**config.mk**
```make
export PLATFORM = ihp-sg13g2
export DESIGN_NAME = decode_ctrl_pipe
export DESIGN_NICKNAME = d
export VERILOG_FILES = /design/src/rtl/decode_ctrl_pipe.sv
export SDC_FILE = /design/constraint.sdc
export NUM_CORES = 1
export LEC_CHECK = 0
export BUFFER_PORTS_ARGS = -buffer_cell sg13g2_buf_1
export CAP_MARGIN = 20
export CORE_ASPECT_RATIO = 1.2
export CORE_MARGIN = 25
export CORE_UTILIZATION = 57
export CTS_BUF_LIST = sg13g2_buf_8
export DETAILED_ROUTE_END_ITERATION = 16
export GPL_ROUTABILITY_DRIVEN = 0
export MAX_ROUTING_LAYER = Metal4
export PLACE_DENSITY = 0.95
export SYNTH_ARGS = -nofsm -noshare
export SYNTH_HDL_FRONTEND = slang
export SYNTH_SLANG_ARGS = --single-unit
```
**constraint.sdc**
```tcl
create_clock -name clk -period 1.5 [get_ports clk]
set_input_delay 0.075 -clock clk [delete_from_list [all_inputs] [get_ports clk]]
set_output_delay 0.075 -clock clk [all_outputs]
set_load 0.03 [all_outputs]
```
**src/rtl/decode_ctrl_pipe.sv**
```systemverilog
// decode_ctrl_pipe: registered RV32I/RV64I instruction-to-control decoder.
// Accepts LANES instructions per bundle and buffers the decoded bundles in a two-entry
// skid buffer. Keeps a saturating count of the illegal lanes it accepts.
// Optional feature: define DECODE_RV64_EN to decode OP-IMM-32 / OP-32 word ops.
// The same macro also admits LD, LWU and SD.
module decode_ctrl_pipe #(
    parameter int unsigned LANES     = 1,
    parameter int unsigned ILL_CNT_W = 16
) (
    input  logic                  clk,
    input  logic                  rst_n,
    input  logic                  flush,
    input  logic                  in_valid,
    output logic                  in_ready,
    input  logic [32*LANES-1:0]   in_insn,
    output logic                  out_valid,
    input  logic                  out_ready,
    output logic [22*LANES-1:0]   out_ctrl,
    output logic [ILL_CNT_W-1:0]  ill_count
);

`ifdef DECODE_RV64_EN
    localparam bit Rv64En = 1'b1;
`else
    localparam bit Rv64En = 1'b0;
`endif

    localparam logic [6:0] OpLui    = 7'h37;
    localparam logic [6:0] OpAuipc  = 7'h17;
    localparam logic [6:0] OpJal    = 7'h6F;
    localparam logic [6:0] OpJalr   = 7'h67;
    localparam logic [6:0] OpBranch = 7'h63;
    localparam logic [6:0] OpLoad   = 7'h03;
    localparam logic [6:0] OpStore  = 7'h23;
    localparam logic [6:0] OpImm    = 7'h13;
    localparam logic [6:0] OpReg    = 7'h33;
    localparam logic [6:0] OpImm32  = 7'h1B;
    localparam logic [6:0] OpReg32  = 7'h3B;

    localparam logic [2:0] ImmNone = 3'd0;
    localparam logic [2:0] ImmI    = 3'd1;
    localparam logic [2:0] ImmS    = 3'd2;
    localparam logic [2:0] ImmB    = 3'd3;
    localparam logic [2:0] ImmU    = 3'd4;
    localparam logic [2:0] ImmJ    = 3'd5;

    localparam logic [3:0] AluAdd   = 4'd0;
    localparam logic [3:0] AluSub   = 4'd1;
    localparam logic [3:0] AluSll   = 4'd2;
    localparam logic [3:0] AluSlt   = 4'd3;
    localparam logic [3:0] AluSltu  = 4'd4;
    localparam logic [3:0] AluXor   = 4'd5;
    localparam logic [3:0] AluSrl   = 4'd6;
    localparam logic [3:0] AluSra   = 4'd7;
    localparam logic [3:0] AluOr    = 4'd8;
    localparam logic [3:0] AluAnd   = 4'd9;
    localparam logic [3:0] AluPassb = 4'd10;

    localparam logic [21:0] CtrlIllegal = 22'h200000;

    typedef enum logic [1:0] {StEmpty, StOne, StTwo} state_e;

    // funct3 to ALU op; alt selects SUB/SRA (funct7 bit 5).
    function automatic logic [3:0] alu_of(input logic [2:0] f3, input logic alt);
        logic [3:0] op;
        case (f3)
            3'd0:    op = alt ? AluSub : AluAdd;
            3'd1:    op = AluSll;
            3'd2:    op = AluSlt;
            3'd3:    op = AluSltu;
            3'd4:    op = AluXor;
            3'd5:    op = alt ? AluSra : AluSrl;
            3'd6:    op = AluOr;
            default: op = AluAnd;
        endcase
        return op;
    endfunction

    function automatic logic [21:0] decode_insn(input logic [31:0] insn);
        logic [6:0] opc;
        logic [2:0] f3;
        logic [6:0] f7;
        logic [6:0] f7s;
        logic       ill, word, rw, mr, mw, br, jp, imm, pc, rs2;
        logic [2:0] isel;
        logic [3:0] alu;
        opc  = insn[6:0];
        f3   = insn[14:12];
        f7   = insn[31:25];
        f7s  = f7;
        ill  = 1'b0;
        word = 1'b0;
        rw   = 1'b0;
        mr   = 1'b0;
        mw   = 1'b0;
        br   = 1'b0;
        jp   = 1'b0;
        imm  = 1'b0;
        pc   = 1'b0;
        rs2  = 1'b0;
        isel = ImmNone;
        alu  = AluAdd;
        case (opc)
            OpLui:   begin isel = ImmU; alu = AluPassb; rw = 1'b1; imm = 1'b1; end
            OpAuipc: begin isel = ImmU; rw = 1'b1; imm = 1'b1; pc = 1'b1; end
            // JAL targets are PC-relative (J immediate); JALR is register + I immediate.
            OpJal:   begin isel = ImmJ; rw = 1'b1; jp = 1'b1; imm = 1'b1; pc = 1'b1; end
            OpJalr: begin
                isel = ImmI; rw = 1'b1; jp = 1'b1; imm = 1'b1;
                ill  = (f3 != 3'd0);
            end
            OpBranch: begin
                isel = ImmB; br = 1'b1; rs2 = 1'b1;
                case (f3)
                    3'd0, 3'd1: alu = AluSub;
                    3'd4, 3'd5: alu = AluSlt;
                    3'd6, 3'd7: alu = AluSltu;
                    default:    ill = 1'b1;
                endcase
            end
            OpLoad: begin
                isel = ImmI; rw = 1'b1; mr = 1'b1; imm = 1'b1;
                ill  = (f3 == 3'd7) || (!Rv64En && (f3 == 3'd3 || f3 == 3'd6));
            end
            OpStore: begin
                isel = ImmS; mw = 1'b1; imm = 1'b1; rs2 = 1'b1;
                ill  = (f3 > 3'd3) || (!Rv64En && f3 == 3'd3);
            end
            OpImm, OpImm32: begin
                word = (opc == OpImm32);
                // RV64 full-width shifts carry a 6-bit shamt, so funct7 bit 0 is shamt[5].
                f7s  = (Rv64En && !word) ? {f7[6:1], 1'b0} : f7;
                isel = ImmI; rw = 1'b1; imm = 1'b1;
                alu  = alu_of(f3, (f3 == 3'd5) && f7s[5]);
                case (f3)
                    3'd0:    ill = 1'b0;
                    3'd1:    ill = (f7s != 7'h00);
                    3'd5:    ill = (f7s != 7'h00) && (f7s != 7'h20);
                    default: ill = word;
                endcase
                if (word && !Rv64En) ill = 1'b1;
            end
            OpReg, OpReg32: begin
                word = (opc == OpReg32);
                rw   = 1'b1; rs2 = 1'b1;
                alu  = alu_of(f3, f7[5]);
                if (f7 == 7'h00)      ill = word && !(f3 == 3'd0 || f3 == 3'd1 || f3 == 3'd5);
                else if (f7 == 7'h20) ill = !(f3 == 3'd0 || f3 == 3'd5);
                else                  ill = 1'b1;
                if (word && !Rv64En) ill = 1'b1;
            end
            default: ill = 1'b1;
        endcase
        if (ill) return CtrlIllegal;
        return {1'b0, word, (rw ? insn[11:7] : 5'd0), isel, alu,
                rw, mr, mw, br, jp, imm, pc, rs2};
    endfunction

    state_e                 state_q, state_d;
    logic [22*LANES-1:0]    head_q, head_d, tail_q, tail_d, dec_bundle;
    logic                   in_ready_q;
    logic [ILL_CNT_W-1:0]   ill_cnt_q, ill_cnt_d;
    logic [2:0]             n_ill;
    logic [ILL_CNT_W+2:0]   cnt_sum;
    logic                   acc, pop;

    assign in_ready  = in_ready_q;
    assign out_valid = (state_q != StEmpty);
    assign out_ctrl  = head_q;
    assign ill_count = ill_cnt_q;
    assign acc       = in_valid && in_ready_q && !flush;
    assign pop       = out_valid && out_ready;

    // Decode every lane of the offered bundle.
    always_comb begin
        dec_bundle = '0;
        n_ill      = '0;
        for (int i = 0; i < int'(LANES); i++) begin
            dec_bundle[22*i +: 22] = decode_insn(in_insn[32*i +: 32]);
            n_ill = n_ill + {2'b00, dec_bundle[22*i+21]};
        end
    end

    // Saturating illegal-lane counter, bumped only by accepted bundles.
    always_comb begin
        cnt_sum   = {3'b000, ill_cnt_q} + {{ILL_CNT_W{1'b0}}, n_ill};
        ill_cnt_d = ill_cnt_q;
        if (acc) begin
            ill_cnt_d = (|cnt_sum[ILL_CNT_W+2:ILL_CNT_W]) ? '1 : cnt_sum[ILL_CNT_W-1:0];
        end
    end

    // Skid-buffer occupancy and data movement.
    always_comb begin
        state_d = state_q;
        head_d  = head_q;
        tail_d  = tail_q;
        if (flush) begin
            state_d = StEmpty;
        end else begin
            case (state_q)
                StEmpty: begin
                    if (acc) begin
                        head_d  = dec_bundle;
                        state_d = StOne;
                    end
                end
                StOne: begin
                    if (acc && pop) begin
                        head_d = dec_bundle;
                    end else if (acc) begin
                        tail_d  = dec_bundle;
                        state_d = StTwo;
                    end else if (pop) begin
                        state_d = StEmpty;
                    end
                end
                StTwo: begin
                    if (pop) begin
                        head_d  = tail_q;
                        state_d = StOne;
                    end
                end
                default: state_d = StEmpty;
            endcase
        end
    end

    // State registers; in_ready is registered so it never depends on out_ready.
    always_ff @(posedge clk or negedge rst_n) begin
        if (!rst_n) begin
            state_q    <= StEmpty;
            head_q     <= '0;
            tail_q     <= '0;
            in_ready_q <= 1'b1;
            ill_cnt_q  <= '0;
        end else begin
            state_q    <= state_d;
            head_q     <= head_d;
            tail_q     <= tail_d;
            in_ready_q <= (state_d != StTwo);
            ill_cnt_q  <= ill_cnt_d;
        end
    end

endmodule

```
* Word level (Yosys, flattened, before mapping) *
Cells that the tools add are included.
Widths: inputs -> output; s select.

operators by class
  eq/ne operators = 26
  reduce and logical (&&, ||, !) cells = 40
  bitwise operators = 2
  muxes and demuxes = 41
  $add $sub $neg = 1
  order comparisons = 1

operators with widths
  cell                count
  $mux 22             5
  $pmux 22 s3         1
  $pmux 4 s7          2
  $eq 7x6->1 const B  5
  $eq 7x5->1 const B  3
  $eq 7x7->1 const B  3
  $mux 1              18
  $add 16x1->17       1
  $mux 16             1
  $pmux 4 s4          1
  $reduce_or 2->1     8
  $pmux 3 s5          1
  $eq 3x3->1 const B  4
  $mux 2              6
  $pmux 3 s3          1
  $reduce_or 9->1     1
  $ne 2x2->1 const B  4
  $reduce_or 4->1     2
  $reduce_or 8->1     1
  $eq 7x2->1 const B  1
  $logic_and 1x1->1   7
  $logic_not 7->1     1
  $ne 7x6->1 const B  1
  $pmux 1 s7          1
  other kinds (20)    32

word-level totals
  output and inout port bits = 40
  word-level logic and storage cells = 116
  register bits = 63
  bits of input ports = 37

* Depth between registers and ports, before layout *
Gate-level depths: netlist (run 1).

  word-level depth = 13
  mapped depth = 9
  depth with buffers taken out = 6

* Least setup slack after synthesis (run 1) *
OpenSTA, ideal clock, no wires.

  path kind = flip-flop to flip-flop
  start = reg ill_cnt_q[1] (netlist: ill_count[1])
  end = reg ill_cnt_q[14] (netlist: ill_count[14])
  library setup time = 0.123 ns
  path slack = 0.045 ns
  clock period less this slack = 1.455 ns
  arrival = 1.332 ns
  required time = 1.377 ns
  cell stages (with the launch flop) = 7
  path buffers = 0
  cells stage by stage = dfrbpq_1 > and4_1 > nand4_1 > nor3_1 > nand4_1 > nor2_1 > mux2_1

between the ends
  cells in the longest elaborated chain, start to end = 3

ends and longest elaborated chain
  what                    line  source
  start, declared         162   logic [ILL_CNT_W-1:0] ill_cnt_q, ill_cnt_d;
  start signal, assigned  242   ill_cnt_q <= ill_cnt_d;
  $add 16x1->17 (*)       186   cnt_sum = {3'b000, ill_cnt_q} + {{ILL_CNT_W{1'b0}}, n_ill};
  $reduce_or 3->1         189   ill_cnt_d = (|cnt_sum[ILL_CNT_W+2:ILL_CNT_W]) ? '1 : cnt_sum[ILL_CNT_W-1:0];
  $mux 16 (*)             189

Mark *: on every way between the ends. The rest lies on a longest branch, timed or not.
A chain may end at the register's enable or synchronous reset.

* Final worst setup path (run 1) *
Ends and elaborated chain as after synthesis.

==> results_dict.tcl, run 1 <==
set metrics [dict create \
    outcome "finished with violations" \
    violations "max-fanout violations" \
    ys_seq_area_share_pct 49.3 \
    start_kind "flop" \
    drt-initial-drc-count 280 \
    worstHoldPathCells 3 \
    synthCells 388 \
    grt_pass1_wl_mm 21.5 \
    die_area_um2 23800 \
    setup_violations 0 \
    clock_path_buffers 2 \
    syn_nets 425 \
    cp_max_fo 6 \
    dieWidth_um 145 \
    synth_comb_area_leader "simple AND/OR/NAND/NOR gates" \
    cts_tree "built" \
    vias 3303 \
    syn_to_final_growth_pct 19.9 \
    multi_input_area_um2 2840 \
    dp_cells 494 \
    core_um2 10300 \
    diodes 0 \
    slew_viol_final 0 \
    netlist.area_leader.share_pct 49.3 \
    crit_type "flop to flop" \
    end_kind "flop" \
    numCtsBuffers 17 \
    grt_overflow_total 0 \
    grt.total_usage_pct 11.1 \
    synth_cell_types 30 \
    rows 29 \
    fin_cells 516 \
    ctsHoldBuffers 0 \
    synth_top_area_cell "dfrbpq_1" \
    n_fill_cell 448 \
    synth_xor_xnor_area_share_pct 0.471 \
    setup_ws_ns 0.114 \
    syn_area_um2 6170 \
    synth_compound_area_share_pct 14.8 \
    ios 77 \
    grt_pass1_vias 3253 \
    r2r-start "ill_count[1]" \
    ff_latch_area_um2 3040 \
    skew_ns 0.00593 \
    ys_seq_elements 62 \
    p_per_area_nw_per_um2 572 \
    synth-main-ff-cell "dfrbpq_1" \
    ir_drop_mv 3.37 \
    start_util_pct 59.8 \
    post_drt_wl_per_cell_um 26.2 \
    fin_total_pwr_mw 4.23 \
    netlist_top_cells_count "dfrbpq_1 (62), nand2_1 (62), o21ai_1 (46)" \
    synthMuxAreaShare_pct 5.30 \
    ys_warn_count 1 \
    finalHoldViolCount 0 \
    clock_latency_ns 0.22 \
    clk_pin_slew_worst_paths_ns 0.03 \
    drc 0 \
    yosys.area_share.simple_pct 25.3 \
    antenna_found_initial 0 \
    avgViaCountPerCell 6.40 \
    worstMarginPinSlew_ns 0.307 \
    min_from "in_insn[8]" \
    hp-class "input port to flop" \
    drv_cap 0 \
    fmax_ghz 0.722 \
    io_buffers 66 \
    nNetsFinal 553 \
    grt_max_degree 17 \
    ant_nets 0 \
    ctsHtreeMaxLevel 4 \
    clock-sinks 62 \
    synth_area_per_cell_um2 15.9 \
    cp-startpoint "ill_count[1]" \
    post-dp-hpwl_mm 10.6 \
    place_worst_setup_slack_ns -0.0607 \
    fanout_violations 1 \
    nWellTaps 0 \
    cts_root_buf "buf_8" \
    reg2regPathDepth 7 \
    postRouteWirelength_mm 13.5 \
    worstPathArrival_ns 1.49 \
    slew_headroom_pct 87.7 \
    ys_top_cells_by_area "dfrbpq_1 (49%), nand2_1 (7.3%), o21ai_1 (6.8%), mux2_1 (5.3%), a21oi_1 (3.5%)" \
    dr.pass1.iters 4 \
    drive_above_1_share_pct 5.81 \
    die_height_um 164 \
    leakagePower_nw 232 \
    worstPathRequired_ns 1.61 \
    fin_crit_ns 1.39 \
    fin_crit_sh_pct 92.4 \
]
cells by family (layout without fill, tap and decap cells):
group	count (synthesis)	in the layout
simple gates	175	175
buf+inv	39	167
flops	62	62
mux	18	18
xor+xnor	2	2
compound gates	92	92
repair_timing:
action | 4_1_cts | 5_1_grt
resized for setup | 1 | 0
endpoints found under the setup margin | 6 | 2
gates cloned | 0 | 0
pin swaps | 0 | 2
setup buffers | 1 | 2
sequential cells by signal, summed over array words and instances, names as in the netlist:
register and count:
state_q 2, ill_count 16, out_ctrl 22, tail_q 21, in_ready 1
path summary, 6_finish.rpt:
path	slack, ns	end
setup reg to reg	0.11	ill_count[14]
hold / removal	0.04	tail_q[16]
max in group asynchronous	0.96	out_ctrl[6]
min in group asynchronous	0.24	ill_count[9]
setup / recovery	0.11	ill_count[14]
hold reg to reg	0.28	out_ctrl[20]
report_power, final:
part | internal, mW | switching (mW)
Clock | 0.825 | 0.451
Combinational | 0.164 | 0.305
Sequential | 2.41 | 0.0694
Total | 3.40 | 0.825
layout make-up:
| type | count | area share, % |
|---|---|---|
| inverters | 19 | 1.40 |
| clock inverters | 2 | 0.147 |
| repair buffers | 129 | 13.5 |
| flip-flops and latches | 62 | 41.1 |
| clock buffers | 17 | 5.42 |
| multi-input cells | 287 | 38.4 |
critical path, cell delays in order, from the launching register on:
cell and delay, ns:
dfrbpq_1 0.23, and4_1 0.22, nand4_1 0.13, buf_2 0.12, nor3_2 0.14, nand4_1 0.15
nor2_1 0.11, mux2_1 0.18
layout by cell type, fill, tap and decap left out, types with 7 or more instances in the layout:
cell type and count:
a21oi_1 24, nor3_1 17, mux2_1 18, a21o_1 14, nor2_1 15, inv_1 21, nand2b_1 14, o21ai_1 46
nand2_1 62, or2_1 7, dfrbpq_1 62, nor2b_1 8, nand3_1 16, buf_8 20, buf_1 120, nand4_1 10
stage by stage:
step / TNS (ns) / area (um2) / utilization [%] / hold WS (ns)
after floorplan: 0 / 6170 / - / 0.128
after global placement: 0 / 6940 / 67.3 / 0.258
after detailed placement: -0.241 / 6940 / 67.3 / 0.261
after CTS: 0 / 7380 / 71.5 / 0.0256
after global routing: -0.0169 / 7390 / 71.7 / 0.0252
final: 0 / 7390 / 71.7 / 0.0396
per-layer routing:
metal / vias up / share of wire, % / GRT usage [%] / wire, um
Metal1: 1661 / - / - / -
Metal2: 1510 / 55 / 22.5 / 7390
Metal3: 132 / 39 / 10.5 / 5310
Metal4: 0 / 6.2 / 0.548 / 844
Metal5: - / 0 / - / 0
No activity file was read; power rests on OpenSTA's default activity.
==> inputs of run 2 (changes only) <==
--- a/config.mk
+++ b/config.mk
@@ -15,6 +15,7 @@
 export GPL_ROUTABILITY_DRIVEN = 0
 export MAX_ROUTING_LAYER = Metal4
 export PLACE_DENSITY = 0.95
+export RECOVER_POWER = 100
 export SYNTH_ARGS = -nofsm -noshare
 export SYNTH_HDL_FRONTEND = slang
 export SYNTH_SLANG_ARGS = --single-unit
==> run 2 against run 1 <==
Effect of this change:
- the flow still finishes with violations (max-fanout violations)
- sequential cell count unchanged
- worst hold slack about the same
- global-route usage unchanged
- sequential share of layout area about the same
- largest power group unchanged
- highest routed layer unchanged
==> results_dict.tcl, run 2 (synthesized netlist as in run 1, its figures left out) <==
set metrics [dict create \
    die_area_um2 23800 \
    clkPwrFrac_pct 30.2 \
    power.internal_mw 3.40 \
    dieWidth_um 145 \
    crit_family "simple AND/OR/NAND/NOR gates" \
    vias 3311 \
    layout_commonest_cell "buf_1" \
    placed_area_um2 6940 \
    holdWs_ns 0.0396 \
    end_kind "flop" \
    slew_viol_final 0 \
    skew_ns 0.00597 \
    largest_reg_flops 22 \
    crit_type "flop to flop" \
    cp_max_fo 6 \
    grt.total_usage_pct 11.1 \
    fin_crit_ns 1.38 \
    cts_tree "built" \
    dr.pass1.iters 4 \
    fin_cells 516 \
    dp_cells 494 \
    post_drt_wl_per_cell_um 26.3 \
    ir_drop_mv 3.65 \
    final_cell_area_um2 7390 \
    grt_overflow_total 0 \
    clock_latency_ns 0.22 \
    violations "max-fanout violations" \
    hp-class "input port to flop" \
    antenna_found_initial 0 \
    avgViaCountPerCell 6.42 \
    nWellTaps 0 \
    die_height_um 164 \
    worstHoldPathCells 3 \
    p_per_area_nw_per_um2 572 \
    place_worst_setup_slack_ns -0.0607 \
    start_kind "flop" \
    slowest_delay_ns 0.23 \
    min_to "tail_q[16]" \
    drive_above_1_share_pct 5.62 \
    post-dp-hpwl_mm 10.6 \
    fmax_ghz 0.722 \
    sequentialPowerShare_pct 58.7 \
    outcome "finished with violations" \
    switching_power_mw 0.825 \
    grt_max_degree 17 \
    postRouteWirelength_mm 13.6 \
    cp_cell_sequence "and4_1 -> nand4_1 -> buf_2 -> nor3_2 -> nand4_1 -> nor2_1 -> mux2_1" \
    crit-reg2reg-capture "ill_count[14]" \
    cpMostUsedCell "nand4_1" \
    r2r_setup_slack_ns 0.12 \
    critPathBufInv 1 \
    setup_tns_ns 0 \
    diodes 0 \
    drc 0 \
    fanout_violations 1 \
    start_util_pct 59.8 \
    rows 29 \
    finalHoldViolCount 0 \
    min_from "in_insn[8]" \
    r2r-start "ill_count[1]" \
    fin_total_pwr_mw 4.23 \
    clock_path_buffers 2 \
    n_fill_cell 449 \
    worstMarginPinSlew_ns 0.304 \
    core_um2 10300 \
    final_cell_mix "buf_1 (121), nand2_1 (62), dfrbpq_1 (62)" \
    grt_pass1_vias 3253 \
    setup_violations 0 \
    reg2regPathDepth 7 \
    netSwitchingFraction_pct 19.5 \
    numCtsBuffers 17 \
    io_buffers 66 \
    drt-initial-drc-count 288 \
    fin_crit_sh_pct 92.3 \
    clk_pin_slew_worst_paths_ns 0.03 \
    worstPathArrival_ns 1.49 \
    ant_nets 0 \
    ctsHoldBuffers 0 \
    worstPathRequired_ns 1.61 \
    setup_ws_ns 0.115 \
    clock-sinks 62 \
    power_frac_comb_pct 11.1 \
    post-route-util_pct 71.7 \
    drv_cap 0 \
    ctsHtreeMaxLevel 4 \
    crit_path_top_delay_cell "dfrbpq_1" \
    syn_to_final_growth_pct 19.8 \
    ios 77 \
    slew_headroom_pct 87.9 \
    cts_root_buf "buf_8" \
    leakagePower_nw 232 \
    nNetsFinal 553 \
    grt_pass1_wl_mm 21.5 \
]
[run 2: changes by cell type in the layout (fill, tap and decap cells not counted)]
cell,previous run,this run
buf_2,5,4
buf_1,120,121
[run 2: power by group through the flow]
stage | Sequential, mW | Combinational [mW] | Clock [mW]
after floorplan | 2.58 | 0.193 | 0
after global placement | 2.49 | 0.447 | 0
after detailed placement | 2.50 | 0.467 | 0
after CTS | 2.48 | 0.471 | 1.29
after global routing | 2.49 | 0.515 | 1.36
final | 2.48 | 0.469 | 1.28
[run 2: worst register-to-register path, delay by kind of cell (launching register included)]
kind	cells	stage delay (ns)
DFF	1	0.23
muxes	1	0.18
and+or+nand+nor	5	0.75
buffers and inverters	1	0.12
[run 2: worst max path at each step]
stage                 start             to  slack, ns  cells after the start
6_report       ill_count[1]  ill_count[14]       0.12                      7
5_1_grt        ill_count[1]  ill_count[14]      -0.02                      7
4_1_cts        ill_count[1]  ill_count[14]       0.08                      6
3_5_place_dp   ill_count[1]   ill_count[0]      -0.06                      6
3_3_place_gp     in_insn[4]  ill_count[10]      0.003                      8
2_1_floorplan  ill_count[1]  ill_count[14]       0.04                      6
[run 2: cell type report]
class,instances,area [um2],area share [%]
Multi-Input combinational cell,287,2840,38.4
Sequential cell,62,3040,41.1
Clock buffer,17,401,5.43
Timing Repair Buffer,129,1000,13.5
Clock inverter,2,10.9,0.147
Inverter,19,103,1.40
[run 2: timing repair]
action / 4_1_cts / 5_1_grt
pin swaps: 0 / 2
endpoints found under the hold margin: 0 / 0
gates resized for setup: 1 / 0
setup buffers: 1 / 2
setup endpoints to repair: 6 / 2
[run 2: layer usage]
| layer | global-route usage (%) | vias to the layer above | routed length [um] |
|---|---|---|---|
| Metal5 | - | - | 0 |
| Metal4 | 0.548 | 0 | 824 |
| Metal3 | 10.5 | 130 | 5330 |
| Metal2 | 22.5 | 1519 | 7400 |
| Metal1 | - | 1662 | - |
==> inputs of run 3 (changes only) <==
--- a/config.mk
+++ b/config.mk
@@ -8,7 +8,6 @@
 export BUFFER_PORTS_ARGS = -buffer_cell sg13g2_buf_1
 export CAP_MARGIN = 20
 export CORE_ASPECT_RATIO = 1.2
-export CORE_MARGIN = 25
 export CORE_UTILIZATION = 57
 export CTS_BUF_LIST = sg13g2_buf_8
 export DETAILED_ROUTE_END_ITERATION = 16
==> run 3 against run 2 <==
Effect of this change:
- the flow still finishes with violations (max-fanout violations)
- core utilization shrank 1.0 points
- combinational power increased by 1%
- worst hold slack worse by 0.0054 ns
- power shrank 0.25%
- register-to-register slack about the same
- wire length shrank 6.3%
- largest power group unchanged
- largest cell class unchanged
==> results_dict.tcl, run 3 (synthesized netlist as in run 1, its figures left out) <==
set metrics [dict create \
    outcome "finished with violations" \
    violations "max-fanout violations" \
    clock_latency_ns 0.22 \
    postRouteWirelength_mm 12.7 \
    clk_pin_slew_worst_paths_ns 0.03 \
    crit_type "flop to flop" \
    sequentialPowerShare_pct 58.7 \
    dr_wl_metal3_mm 4.94 \
    drv_cap 0 \
    finalHoldViolCount 0 \
    fin_crit_sh_pct 91.6 \
    grt_pass1_wl_mm 20.5 \
    r2r_setup_slack_ns 0.13 \
    drc 0 \
    vias 3281 \
    slew_viol_final 0 \
    hp-class "input port to flop" \
    r2r-start "state_q[1]" \
    drive_above_1_share_pct 4.69 \
    power.internal_mw 3.40 \
    skew_ns 0.00222 \
    cts_tree "built" \
    nNetsFinal 549 \
    rows 29 \
    ant_nets 0 \
    switching_power_mw 0.814 \
    wl_metal2_mm 6.85 \
    worstPathRequired_ns 1.60 \
    crit_family "compound AO/OA/AOI/OAI gates" \
    ctsHoldBuffers 0 \
    post_drt_wl_per_cell_um 24.8 \
    clock-sinks 62 \
    clock_path_buffers 2 \
    worstPathArrival_ns 1.48 \
    clkPwrFrac_pct 30.1 \
    avgViaCountPerCell 6.41 \
    min_to "tail_q[16]" \
    cp.depth 8 \
    numCtsBuffers 17 \
    n_fill_cell 451 \
    die_height_um 149 \
    largest_reg_flops 22 \
    cts_root_buf "buf_8" \
    antenna_found_initial 0 \
    ctsHtreeMaxLevel 4 \
    fmax_ghz 0.728 \
    final_cell_mix "buf_1 (121), nand2_1 (62), dfrbpq_1 (62)" \
    syn_to_final_growth_pct 18.7 \
    core_um2 10400 \
    io_buffers 66 \
    topRoutingLayerUsed "Metal4" \
    ios 77 \
    worstMarginPinSlew_ns 0.305 \
    cp_max_fo 8 \
    setup_violations 0 \
    start_kind "flop" \
    fanout_violations 1 \
    layout_commonest_cell "buf_1" \
    critPathBufInv 2 \
    dieWidth_um 130 \
    place_worst_setup_slack_ns -0.0244 \
    rsz0062_at_grt "no" \
    ir_drop_mv 4.80 \
    reg2regPathDepth 8 \
    grt_pass1_vias 3259 \
    cp_cell_sequence "nor2b_1 -> nand2_1 -> a21o_1 -> buf_1 -> buf_1 -> nand2_1 -> o21ai_1 -> a21o_1" \
    grt.total_usage_pct 13.1 \
    min_from "in_insn[8]" \
    leakagePower_nw 238 \
    dr.pass1.iters 4 \
    grt_max_degree 17 \
    slowest_delay_ns 0.23 \
    holdWs_ns 0.0342 \
    slew_headroom_pct 87.8 \
    power_frac_comb_pct 11.2 \
    start_util_pct 59.5 \
    wl_metal4_um 908 \
    setup_ws_ns 0.126 \
    post-dp-hpwl_mm 10.2 \
    crit-reg2reg-capture "out_ctrl[19]" \
    die_area_um2 19400 \
    netSwitchingFraction_pct 19.3 \
    diodes 0 \
    grt_overflow_total 0 \
    crit_path_top_delay_cell "dfrbpq_1" \
    worstHoldPathCells 3 \
    nWellTaps 0 \
    fin_crit_ns 1.37 \
    end_kind "flop" \
    drt-initial-drc-count 301 \
    p_per_area_nw_per_um2 576 \
]
==> run 3: repair_timing <==
| action | 4_1_cts | 5_1_grt |
|---|---|---|
| resized for setup | 0 | 1 |
| setup endpoints to repair | 1 | 3 |
| setup buffers | 2 | 0 |
==> run 3: worst max path at each step <==
stage,slack [ns],from,end
2_1_floorplan,0.04,ill_count[1],ill_count[14]
3_3_place_gp,0.05,in_insn[4],ill_count[0]
3_5_place_dp,-0.02,in_insn[4],ill_count[0]
4_1_cts,0.08,ill_count[3],ill_count[14]
5_1_grt,0.03,state_q[1],out_ctrl[13]
6_report,0.13,state_q[1],out_ctrl[19]
==> run 3: power by group through the flow <==
stage               Sequential (mW)  Combinational (mW)  Clock, mW
finish                         2.47               0.474       1.27
global route                   2.48               0.521       1.35
CTS                            2.47               0.481       1.28
detailed placement             2.49               0.478          0
global placement               2.49               0.454          0
floorplan                      2.58               0.193          0
==> run 3: per-stage QoR <==
step | utilization (%) | TNS [ns] | cells | cell area [um2] | total power [mW]
finish | 70.6 | 0 | 512 | 7320 | 4.21
global route | 70.6 | 0 | 512 | 7320 | 4.36
CTS | 70.9 | 0 | 512 | 7340 | 4.23
detailed placement | 66.7 | -0.0759 | 491 | 6910 | 2.97
global placement | 66.7 | 0 | 491 | 6910 | 2.94
floorplan | - | 0 | 388 | 6170 | 2.77
==> run 3: layer usage <==
| metal | up-vias | global-route usage (%) |
|---|---|---|
| Metal5 | - | - |
| Metal4 | 0 | 0.299 |
| Metal3 | 162 | 12.3 |
| Metal2 | 1461 | 27.0 |
| Metal1 | 1658 | - |
==> run 3: final cells by class <==
cell class	count	area (um2)	area share (%)
repair buffers	125	940	12.8
clock buffers	17	401	5.48
flip-flops and latches	62	3040	41.5
inverters	19	103	1.41
clock inverters	2	10.9	0.149
multi-input cells	287	2830	38.6
==> run 3: worst reg2reg max path: stages, from the launching register on <==
cell and delay (ns):
dfrbpq_1 0.23, nor2b_1 0.18, nand2_1 0.10, a21o_1 0.20, buf_1 0.16, buf_1 0.15
nand2_1 0.08, o21ai_1 0.06, a21o_1 0.11
